### config.mk
export PLATFORM = asap7
export DESIGN_NAME = clk_divider_multi
export DESIGN_NICKNAME = d
export VERILOG_FILES = /design/src/rtl/clk_divider_multi.sv
export SDC_FILE = /design/constraint.sdc
export NUM_CORES = 1
export LEC_CHECK = 0
export ABC_CLOCK_PERIOD_IN_PS = 250
export BUFFER_PORTS_ARGS = -buffer_cell BUFx3_ASAP7_75t_R
export CORE_UTILIZATION = 50
export CORNER = BC
export DETAILED_ROUTE_END_ITERATION = 8
export PLACE_DENSITY = 0.7
export SYNTH_ARGS = -nofsm -noshare
export SYNTH_HDL_FRONTEND = slang
export SYNTH_HIERARCHICAL = 1
export SYNTH_MINIMUM_KEEP_SIZE = 0
export SYNTH_SLANG_ARGS = --single-unit
### constraint.sdc
# times in ps, capacitances in fF
create_clock -name iClk -period 250 [get_ports iClk]
set_input_delay 25 -clock iClk [delete_from_list [all_inputs] [get_ports iClk]]
set_output_delay 25 -clock iClk [all_outputs]
set_load 2 [all_outputs]
### src/rtl/clk_divider_multi.sv
// Multi-channel programmable clock divider: per-channel toggle or pulse output,
// runtime-loadable divisor/mode, global phase-align strobe.

module clk_div_ch #(
  parameter int CNT_W        = 25,
  parameter int DEFAULT_DIV  = 62500,
  parameter int DEFAULT_MODE = 0
) (
  input  logic             iClk,
  input  logic             iRst_n,
  input  logic             en_i,
  input  logic             clr_i,
  input  logic             load_i,
  input  logic [CNT_W-1:0] div_i,
  input  logic             mode_i,
  output logic             clk_o,
  output logic             tick_o
);
  localparam logic [CNT_W-1:0] DEF_DIV  = CNT_W'(DEFAULT_DIV);
  localparam logic             DEF_MODE = (DEFAULT_MODE != 0);

  logic [CNT_W-1:0] cnt_q, cnt_d;
  logic [CNT_W-1:0] div_q, div_d;
  logic             mode_q, mode_d;
  logic             clk_q, clk_d;
  logic             tick_q, tick_d;
  logic             evt;

  assign evt = (cnt_q == div_q);

  always_comb begin
    div_d  = div_q;
    mode_d = mode_q;
    cnt_d  = cnt_q;
    clk_d  = clk_q;
    tick_d = 1'b0;
    if (load_i) begin
      div_d  = div_i;
      mode_d = mode_i;
    end
    // Sync, load and disable all share the same restart of counter and outputs.
    if (clr_i || load_i || !en_i) begin
      cnt_d = '0;
      clk_d = 1'b0;
    end else begin
      cnt_d = evt ? '0 : cnt_q + CNT_W'(1);
      if (mode_q) begin
        clk_d  = evt;
        tick_d = evt;
      end else begin
        clk_d  = clk_q ^ evt;
        tick_d = evt & ~clk_q;
      end
    end
  end

  always_ff @(posedge iClk or negedge iRst_n) begin
    if (!iRst_n) begin
      cnt_q  <= '0;
      div_q  <= DEF_DIV;
      mode_q <= DEF_MODE;
      clk_q  <= 1'b0;
      tick_q <= 1'b0;
    end else begin
      cnt_q  <= cnt_d;
      div_q  <= div_d;
      mode_q <= mode_d;
      clk_q  <= clk_d;
      tick_q <= tick_d;
    end
  end

  assign clk_o  = clk_q;
  assign tick_o = tick_q;
endmodule

module clk_divider_multi #(
  parameter int NUM_CH       = 2,
  parameter int CNT_W        = 25,
  parameter int DEFAULT_DIV  = 62500,
  parameter int DEFAULT_MODE = 0,
  localparam int CH_W        = (NUM_CH > 1) ? $clog2(NUM_CH) : 1
) (
  input  logic              iClk,
  input  logic              iRst_n,
  input  logic [NUM_CH-1:0] iEn,
  input  logic              iSync,
  input  logic              iLoad,
  input  logic [CH_W-1:0]   iCh,
  input  logic [CNT_W-1:0]  iDiv,
  input  logic              iMode,
  output logic [NUM_CH-1:0] oClk,
  output logic [NUM_CH-1:0] oTick
);
  logic              load_ok;
  logic [NUM_CH-1:0] load_hit;

  // Out-of-range channel indices never reach any lane.
  assign load_ok = iLoad && (int'(iCh) < NUM_CH);

  for (genvar c = 0; c < NUM_CH; c++) begin : g_ch
    assign load_hit[c] = load_ok && (iCh == CH_W'(c));

    clk_div_ch #(
      .CNT_W       (CNT_W),
      .DEFAULT_DIV (DEFAULT_DIV),
      .DEFAULT_MODE(DEFAULT_MODE)
    ) u_ch (
      .iClk  (iClk),
      .iRst_n(iRst_n),
      .en_i  (iEn[c]),
      .clr_i (iSync),
      .load_i(load_hit[c]),
      .div_i (iDiv),
      .mode_i(iMode),
      .clk_o (oClk[c]),
      .tick_o(oTick[c])
    );
  end
endmodule
==> results of run 1 <==
[per-stage QoR]
stage               cells  util, %
CTS                   768     61.8
global route          769     61.9
finish                769     61.9
floorplan             577        -
detailed placement    699     58.2
global placement      699     58.2
[report_power, final]
part	internal, mW	leakage, nW	switching, mW	total (mW)
Combinational	0.141	31.4	0.101	0.242
Sequential	0.477	11.4	0.0397	0.517
Clock	0.107	1.09	0.218	0.325
[what timing repair did]
action / in CTS / in global routing
hold endpoints to repair: 110 / 1
setup buffers: 0 / 0
hold buffers: 54 / 1
resized for setup: 0 / 0
[cells by family (layout without fill, tap and decap cells)]
| group | Yosys count | in the layout | synth area share, % |
|---|---|---|---|
| other | 2 | 106 | 0.113 |
| xor gates and xnor gates | 64 | 64 | 13.3 |
| buffers and inverters | 27 | 129 | 2.34 |
| and+or+nand+nor | 204 | 204 | 23.8 |
| AOI/OAI and AO/OA | 70 | 70 | 8.52 |
| DFF | 106 | 106 | 51.9 |
[cell usage in the layout (no fill, tap or decap)]
master	Yosys	final
DFFASRHQNx1	106	106
BUFx2	14	56
TIEHIx1	2	106
AND3x1	34	34
INVx3	0	1
XOR2x2	14	14
NOR2x1	50	50
AND2x2	17	17
AND3x2	4	4
BUFx4	0	9
AND4x1	10	10
BUFx6f	2	1
OR2x2	14	14
NAND2x1	30	30
AOI21x1	2	2
OA21x2	4	4
INVx5	0	3
AND5x1	2	2
AO21x1	52	52
OR3x1	28	28
BUFx3	0	47
OR5x1	4	4
OAI21x1	12	12
OR3x2	2	2
XNOR2x2	50	50
INVx4	0	1
INVx2	1	1
OR4x1	8	8
INVx1	10	10
AND2x4	1	1
[final cells by class]
type	instances	area, um2	share of cell area [%]
sequential	106	40.2	43.2
multi-input combinational	338	35.3	38.0
timing repair buffer	103	8.27	8.89
tie	106	4.64	4.99
tap	90	2.62	2.82
clock buffer	10	0.991	1.07
inverter	11	0.496	0.533
clock inverter	5	0.467	0.502
[state kept, by name (all words and copies together) (netlist names)]
| name | flops |
|---|---|
| g_ch.u_ch/cnt_q | 50 |
| g_ch.u_ch/div_q | 50 |
| g_ch.u_ch/clk_o | 2 |
| g_ch.u_ch/mode_q | 2 |
| g_ch.u_ch/tick_o | 2 |
[final timing paths]
path | start | end | slack, ps
worst max-delay path | g_ch[1].u_ch/cnt_q[3] | g_ch[1].u_ch/cnt_q[17] | 18
worst min-delay path | iCh | g_ch[0].u_ch/div_q[2] | 4
worst max register to register | g_ch[1].u_ch/cnt_q[3] | g_ch[1].u_ch/cnt_q[17] | 18
worst min register to register | g_ch[1].u_ch/div_q[0] | g_ch[1].u_ch/div_q[0] | 50
max in group asynchronous | iRst_n | g_ch[1].u_ch/div_q[2] | 174
min in group asynchronous | iRst_n | g_ch[0].u_ch/cnt_q[17] | 4
[per-layer routing]
| metal | track usage [%] | wire, um | share of wire (%) |
|---|---|---|---|
| M6 | 0 | 0 | 0 |
| M3 | 16.9 | 702 | 51 |
| M4 | 2.26 | 103 | 7.5 |
| M2 | 19.4 | 523 | 38 |
| M7 | 0 | 0 | 0 |
| M5 | 2.28 | 47 | 3.4 |
[critical path, delay by kind of cell, from the launching register on]
kind | cells | cell delay [ps]
simple gates | 4 | 136
xor+xnor | 1 | 27
flops | 1 | 54
==> impl_metrics.toml, run 1 <==
[clock_network]
path_clk_slew_ps = 23
insertion_delay_ps = 50
cts_tree = "done"
numCtsBuffers = 9
cts_num_sinks = 106
cts.htree.levels = 3
clock-root-buffer = "BUFx4"
clock_path_buffers = 2

[sta]
fmax_mhz = 4310
grt_setup_unrepaired = "false"
fin_tns_setup_ps = 0
maxSlewViolCount = 0
finalCriticalPeriod_ps = 232
fin_worst_skew_ps = 4.70
worst_slew_pin_slew_ps = 130
slew_headroom_pct = 59.5
finalHoldViolations = 0
post-route-period-util_pct = 92.9
holdWs_ps = 3.62
setup_ws_ps = 17.7
setup_violations = 0

[synth]
yosysTopAreaCell = "DFFASRHQNx1"
syn_inst = 473
ys_seq_elements = 106
ys_types = 25
synth.avg_cell_area_um2 = 0.164
synth_common_cells = "DFFASRHQNx1 (106), AO21x1 (52), NOR2x1 (50), XNOR2x2 (50), AND3x1 (34)"
yosysTopAreaCellShare_pct = 51.9
synth_area_um2 = 77.4
synth_most_common_cell = "DFFASRHQNx1"
ys_seq_area_share_pct = 51.9
yosys_warnings = 34
synthArstFlopShare_pct = 100
netlist_top_cells_area = "DFFASRHQNx1 (52%), XNOR2x2 (10%), AO21x1 (5.9%)"
ys.flop_type = "DFFASRHQNx1"

[final_layout]
area_growth_pct = 20.1
n_fill_cell = 783
nNetsFinal = 708
layout-drive-gt1-share_pct = 33.1
finalInstanceArea_um2 = 92.9
diodes = 0

[min_path]
hp-class = "primary input to register"
min_delay_path_depth = 4

[placed_design]
place_area_um2 = 87.5
post-dp-hpwl_um = 992
place_congestion = 0.539
portBuffers = 36
place_ws_ps = 23.3

[detailed_routing]
wl_per_cell_um = 1.79
routed_via_density = 6.36
drt_iter0_markers = 121
ant_nets = 0
routed_wirelength_um = 1380
vias = 4887
remaining_drc_errors = 0
drt-pass1-iter-count = 3

[floorplanning]
start_util_pct = 51.5
ios = 37
die_h_um = 14.4
core-area_um2 = 150
rows = 45
dieArea_um2 = 208
die_w_um = 14.4

[outcome]
status = "complete, no violations"

[worst_setup_path]
crit_path_max_fanout = 14
required_ps = 287
crit_slowest_cell = "DFFASRHQNx1"
cp.arrival_ps = 269
crit_path_end_kind = "register"
cpPeakStageDelay_ps = 54
path_class = "register to register"
critPathLaunchType = "register"
path_cells = "OR5x1, OR3x2, OR3x1, XOR2x2, AND2x2"
reg2reg_depth = 5

[grt]
grt.total_usage_pct = 8.34
grt_pass1_wl_um = 2240
first_global_vias = 4597
grt_max_degree = 63
gr-total-overflow = 0

[power]
leakage_nw = 43.8
cellPowerDensity_nw_per_um2 = 11700
p_total_mw = 1.08
worst_ir_drop_vdd_uv = 4170

[run]
cap_violations = 0
No activity file was read; power rests on OpenSTA's default activity.
==> run 2, diff against run 1 <==
- ABC_AREA: default -> 1
- PLACE_DENSITY: 0.7 -> 0.69
==> run 2 against run 1 <==
Cell area grew 22%. Synthesized area grew 28%. First-iteration DRC count shrank 6.6%. Register-to-register slack gained 18 ps. Non-clock buffer count shrank 1. Largest power group unchanged.
==> impl_metrics.toml, run 2 <==
[final_layout]
nNetsFinal = 893
final_util_pct = 58.6
n_fill_cell = 1009
layout-drive-gt1-share_pct = 28.0
reg.largest.list = "g_ch.u_ch/cnt_q: 50 flops, g_ch.u_ch/div_q: 50 flops"
finalInstanceArea_um2 = 113
area_growth_pct = 14.0
final_cell_mix = "NOR2x1 (187), DFFASRHQNx1 (106), TIEHIx1 (106)"
diodes = 0
layout_commonest_cell = "NOR2x1"

[worst_setup_path]
critPathLaunchType = "register"
worst_path_most_repeated_cell = "NOR2x1"
reg2reg_from = "g_ch[0].u_ch/cnt_q[14]"
path_delay_family = "flip-flops"
worstSetupStartpoint = "g_ch[0].u_ch/cnt_q[14]"
required_ps = 286
path_class = "register to register"
cpPeakStageDelay_ps = 62
crit_path_max_fanout = 25
cp.arrival_ps = 251
cp.depth = 8
cp_num_buf_inv = 1
crit_path_end_kind = "register"
reg2reg_depth = 8
path_cells = "XOR2x2, NOR2x1, NAND2x1, NOR2x1, NAND2x1, OAI21x1, BUFx6f, NOR2x1"
crit_slowest_cell = "DFFASRHQNx1"

[power]
p_int_mw = 0.777
switching_share_pct = 35.7
clkPwrFrac_pct = 28.0
worst_ir_drop_vdd_uv = 3510
seq_power_share_pct = 43.7
cellPowerDensity_nw_per_um2 = 10700
p_sw_mw = 0.431
leakage_nw = 55.2
combPwrFrac_pct = 28.3

[sta]
post-route-period-util_pct = 85.8
setup_violations = 0
slew_headroom_pct = 48.4
finalCriticalPeriod_ps = 215
grt_setup_unrepaired = "false"
finalHoldViolations = 0
worst_slew_pin_slew_ps = 165
fin_worst_skew_ps = 4.53
maxSlewViolCount = 0
fmax_mhz = 4660
fin_tns_setup_ps = 0

[detailed_routing]
remaining_drc_errors = 0
wl_per_cell_um = 1.72
vias = 5907
ant_nets = 0
topRoutingLayerUsed = "M5"
drt-pass1-iter-count = 3
routed_wirelength_um = 1660
routed_via_density = 6.11
m4_length_um = 88
drt_iter0_markers = 113
dr_wl_m3_um = 858
drt-m2-wl_um = 653

[synth]
ys_seq_elements = 106
synth_common_cells = "NOR2x1 (187), DFFASRHQNx1 (106), NAND2x1 (72)"
syn_inst = 681
synth_area_um2 = 99.3
ys_types = 24
yosysTopAreaCell = "DFFASRHQNx1"
netlist_top_cells_area = "DFFASRHQNx1 (40%), NOR2x1 (16%), XNOR2x2 (9.7%)"
yosys_warnings = 34
synthArstFlopShare_pct = 100
yosysTopAreaCellShare_pct = 40.5
ys.flop_type = "DFFASRHQNx1"
synth.avg_cell_area_um2 = 0.146
ys_seq_area_share_pct = 40.5
synth_most_common_cell = "NOR2x1"

[clock_network]
path_clk_slew_ps = 23
cts_tree = "done"
clock_path_buffers = 2
cts_setup_buffers = 0
cts_resized = 0
cts_num_sinks = 106
cts.htree.levels = 3
insertion_delay_ps = 51
postCtsHoldBufs = 53
clock-root-buffer = "BUFx4"
numCtsBuffers = 9

[grt]
grt_max_degree = 53
grt_pass1_wl_um = 2780
first_global_vias = 5851
gr-total-overflow = 0
grt.total_usage_pct = 8.25

[min_path]
min_delay_path_depth = 4
hp-class = "primary input to register"
hold_path.startpoint = "iEn[1]"

[outcome]
status = "complete, no violations"

[floorplanning]
die_w_um = 16.1
die_h_um = 16.1
rows = 51
core-area_um2 = 193
dieArea_um2 = 259
ios = 37
start_util_pct = 51.4

[run]
cap_violations = 0

[placed_design]
place_congestion = 0.579
post-dp-hpwl_um = 1240
place_area_um2 = 108
portBuffers = 36
==> run 2: cell types whose count changed after synthesis, moves of 26 or more <==
cell     change
NOR2x1     +137
XOR2x2      +34
NAND2x1     +42
INVx1       +32
AND3x1      -26
OR3x1       -28
==> run 2: kinds of logic after synthesis <==
logic type	share of synthesized area [%]
compound gates	7.66
flops	40.5
other cells	0.0881
buf+inv	5.40
simple gates	28.2
xor+xnor	18.1
==> run 2: cell type report <==
cell class | count | area (um2) | area share, %
Clock buffer | 11 | 1.06 | 0.940
Clock inverter | 5 | 0.467 | 0.412
Inverter | 43 | 1.90 | 1.67
Multi-Input combinational cell | 492 | 53.7 | 47.4
Sequential cell | 106 | 40.2 | 35.5
Tap cell | 102 | 2.97 | 2.63
Tie cell | 106 | 4.64 | 4.10
Timing Repair Buffer | 102 | 8.31 | 7.34
==> run 2: power groups by stage <==
stage / clock [mW] / sequential [mW] / combinational, mW
after floorplan: 0 / 0.534 / 0.276
after global placement: 0 / 0.541 / 0.319
after detailed placement: 0 / 0.541 / 0.323
after CTS: 0.343 / 0.528 / 0.342
after global routing: 0.358 / 0.532 / 0.358
final: 0.338 / 0.528 / 0.342
==> run 2: worst reg2reg max path: stages, from the launching register on <==
cell         delay [ps]
DFFASRHQNx1          62
XOR2x2               35
NOR2x1                9
NAND2x1              11
NOR2x1               10
NAND2x1              16
OAI21x1              10
BUFx6f               20
NOR2x1               27
==> run 2: worst paths after layout <==
path | endpoint | slack [ps]
max reg2reg | g_ch[0].u_ch/cnt_q[1] | 35
min | g_ch[1].u_ch/cnt_q[24] | 7
max | g_ch[0].u_ch/cnt_q[1] | 35
min in group asynchronous | g_ch[1].u_ch/cnt_q[9] | 9
min reg2reg | g_ch[1].u_ch/clk_o | 53
max in group asynchronous | g_ch[0].u_ch/cnt_q[4] | 150
==> run 2: metal layers <==
metal / GRT usage [%] / up-vias
M1: - / 2321
M2: 18.9 / 3331
M3: 17.1 / 210
M4: 1.39 / 45
M5: 2.78 / 0
M6: 0 / 0
M7: 0 / -
==> run 2: per-stage QoR <==
step | std cells | hold WS [ps] | worst slack (ps) | total power [mW]
floorplan | 785 | -0.792 | 38.9 | 0.810
global placement | 897 | 39.0 | 43.0 | 0.860
detailed placement | 897 | 38.9 | 38.5 | 0.864
CTS | 966 | 2.43 | 34.7 | 1.21
global route | 967 | 4.26 | 27.5 | 1.25
finish | 967 | 6.85 | 35.4 | 1.21
==> run 3, diff against run 2 <==
- ABC_CLOCK_PERIOD_IN_PS: 250 -> 181
- HOLD_SLACK_MARGIN: default -> 12.0
- PLACE_DENSITY: 0.69 -> 0.72
- clock period: 250 -> 181 ps (I/O delays scaled with it)
==> run 3 against run 2 <==
The flow now finishes with violations (setup timing). Cell count increased by 21%. Die area unchanged. Register-to-register slack got worse by 51 ps. Fmax increased by 9.4%. Routed wire length increased by 22%. Total power increased by 52%. Sequential share of layout area decreased by 5.2 points. Critical path type unchanged.
==> impl_metrics.toml, run 3 (same netlist as run 2, synthesis figures left out) <==
[detailed_routing]
remaining_drc_errors = 0
routed_via_density = 5.96
vias = 6993
drt_iter0_markers = 170
drt-pass1-iter-count = 3
routed_wirelength_um = 2030
wl_per_cell_um = 1.73
ant_nets = 0

[worst_setup_path]
reg2reg_from = "g_ch[1].u_ch/cnt_q[0]"
worstSetupStartpoint = "g_ch[1].u_ch/cnt_q[0]"
required_ps = 219
critPathLaunchType = "register"
path_class = "register to register"
crit_path_max_fanout = 8
crit_path_end_kind = "register"
cp.arrival_ps = 234

[run]
cap_violations = 0

[final_layout]
area_growth_pct = 33.4
finalInstanceArea_um2 = 132
layout_commonest_cell = "BUFx3"
layout-drive-gt1-share_pct = 44.1
reg.largest.list = "g_ch.u_ch/cnt_q: 50 flops, g_ch.u_ch/div_q: 50 flops"
final_cell_mix = "BUFx3 (173), NOR2x1 (164), BUFx2 (123)"
final_cells = 1174
diodes = 0
nNetsFinal = 1100

[power]
worst_ir_drop_vdd_uv = 5060
p_total_mw = 1.84
cellPowerDensity_nw_per_um2 = 13900
leakage_nw = 76.8

[clock_network]
cts_num_sinks = 106
cts_tree = "done"
clock_path_buffers = 2
numCtsBuffers = 9
path_clk_slew_ps = 24
clock-root-buffer = "BUFx4"
insertion_delay_ps = 51
cts.htree.levels = 3

[sta]
finalCriticalPeriod_ps = 196
fin_tns_setup_ps = -605
finalHoldViolations = 0
grt_setup_unrepaired = "true"
post-route-period-util_pct = 108
setup_ws_ps = -15.1
fmax_mhz = 5100
maxSlewViolCount = 0
fin_worst_skew_ps = 3.99
setup_violations = 52
worst_slew_pin_slew_ps = 80.1
slew_headroom_pct = 75.0

[grt]
grt_max_degree = 53
first_global_vias = 6884
grt_pass1_wl_um = 3330
grt.total_usage_pct = 10.0
gr-total-overflow = 0

[floorplanning]
rows = 51
start_util_pct = 51.4
dieArea_um2 = 259
die_h_um = 16.1
ios = 37
die_w_um = 16.1
core-area_um2 = 193

[outcome]
violations = "setup timing"
status = "finished, violations left"

[placed_design]
dp.cells = 1019
portBuffers = 36
place_area_um2 = 119
post-dp-hpwl_um = 1400
place_congestion = 0.599

[min_path]
hp-class = "primary input to async pin"
[run 3: worst max-delay path: stages (launching register included)]
cell and delay (ps):
DFFASRHQNx1 56, XOR2x2 30, NOR2x1 9, NAND2x1 11, NOR2x1 10, NAND2x1 12, OAI21x1 16, BUFx6f 22
AOI21x1 12
[run 3: path summary, 6_finish.rpt]
check	endpoint	slack [ps]	depth (start not counted)
worst max-delay path	g_ch[1].u_ch/cnt_q[18]	-15	8
worst min-delay path	g_ch[1].u_ch/cnt_q[6]	14	5
worst max register to register	g_ch[1].u_ch/cnt_q[18]	-15	8
worst min register to register	g_ch[1].u_ch/clk_o	51	3
max in group asynchronous	g_ch[1].u_ch/div_q[17]	105	6
min in group iClk	g_ch[0].u_ch/div_q[5]	15	5
[run 3: timing repair]
action                                  in CTS  in global routing
hold buffers                               119                  3
endpoints found under the setup margin      52                 53
gates cloned                                 2                  0
gates resized for setup                     10                 19
pin swaps                                   17                 20
setup buffers                               12                  5
endpoints found under the hold margin      160                  3
[run 3: cell type report]
type | count | area (um2)
fillers | 886 | 60.9
multi-input cells | 492 | 55.1
flip-flops and latches | 106 | 40.2
repair buffers | 309 | 26.1
tie cells | 106 | 4.64
well taps | 102 | 2.97
inverters | 43 | 1.90
clock buffers | 11 | 1.17
clock inverters | 5 | 0.452
[run 3: report_power, final]
part / switching, mW / internal (mW)
registers: 0.0530 / 0.656
logic: 0.274 / 0.363
clock network: 0.320 / 0.171
total: 0.647 / 1.19
[run 3: metal layers]
layer	up-vias	global-route usage, %	routed length, um
M2	3857	20.8	670
M4	61	1.60	157
M5	0	3.31	80
M1	2736	-	-
M6	0	0	0
M7	-	0	0
M3	339	22.6	1120
[run 3: through the flow]
stage	util [%]	worst slack (ps)	hold slack [ps]
3_5_place_dp	61.5	-8.61	24.5
3_3_place_gp	61.5	-6.85	24.4
4_1_cts	67.7	-11.9	12.2
2_1_floorplan	-	-29.0	-7.69
5_1_grt	68.5	-20.2	12.3
6_report	68.5	-15.1	13.8
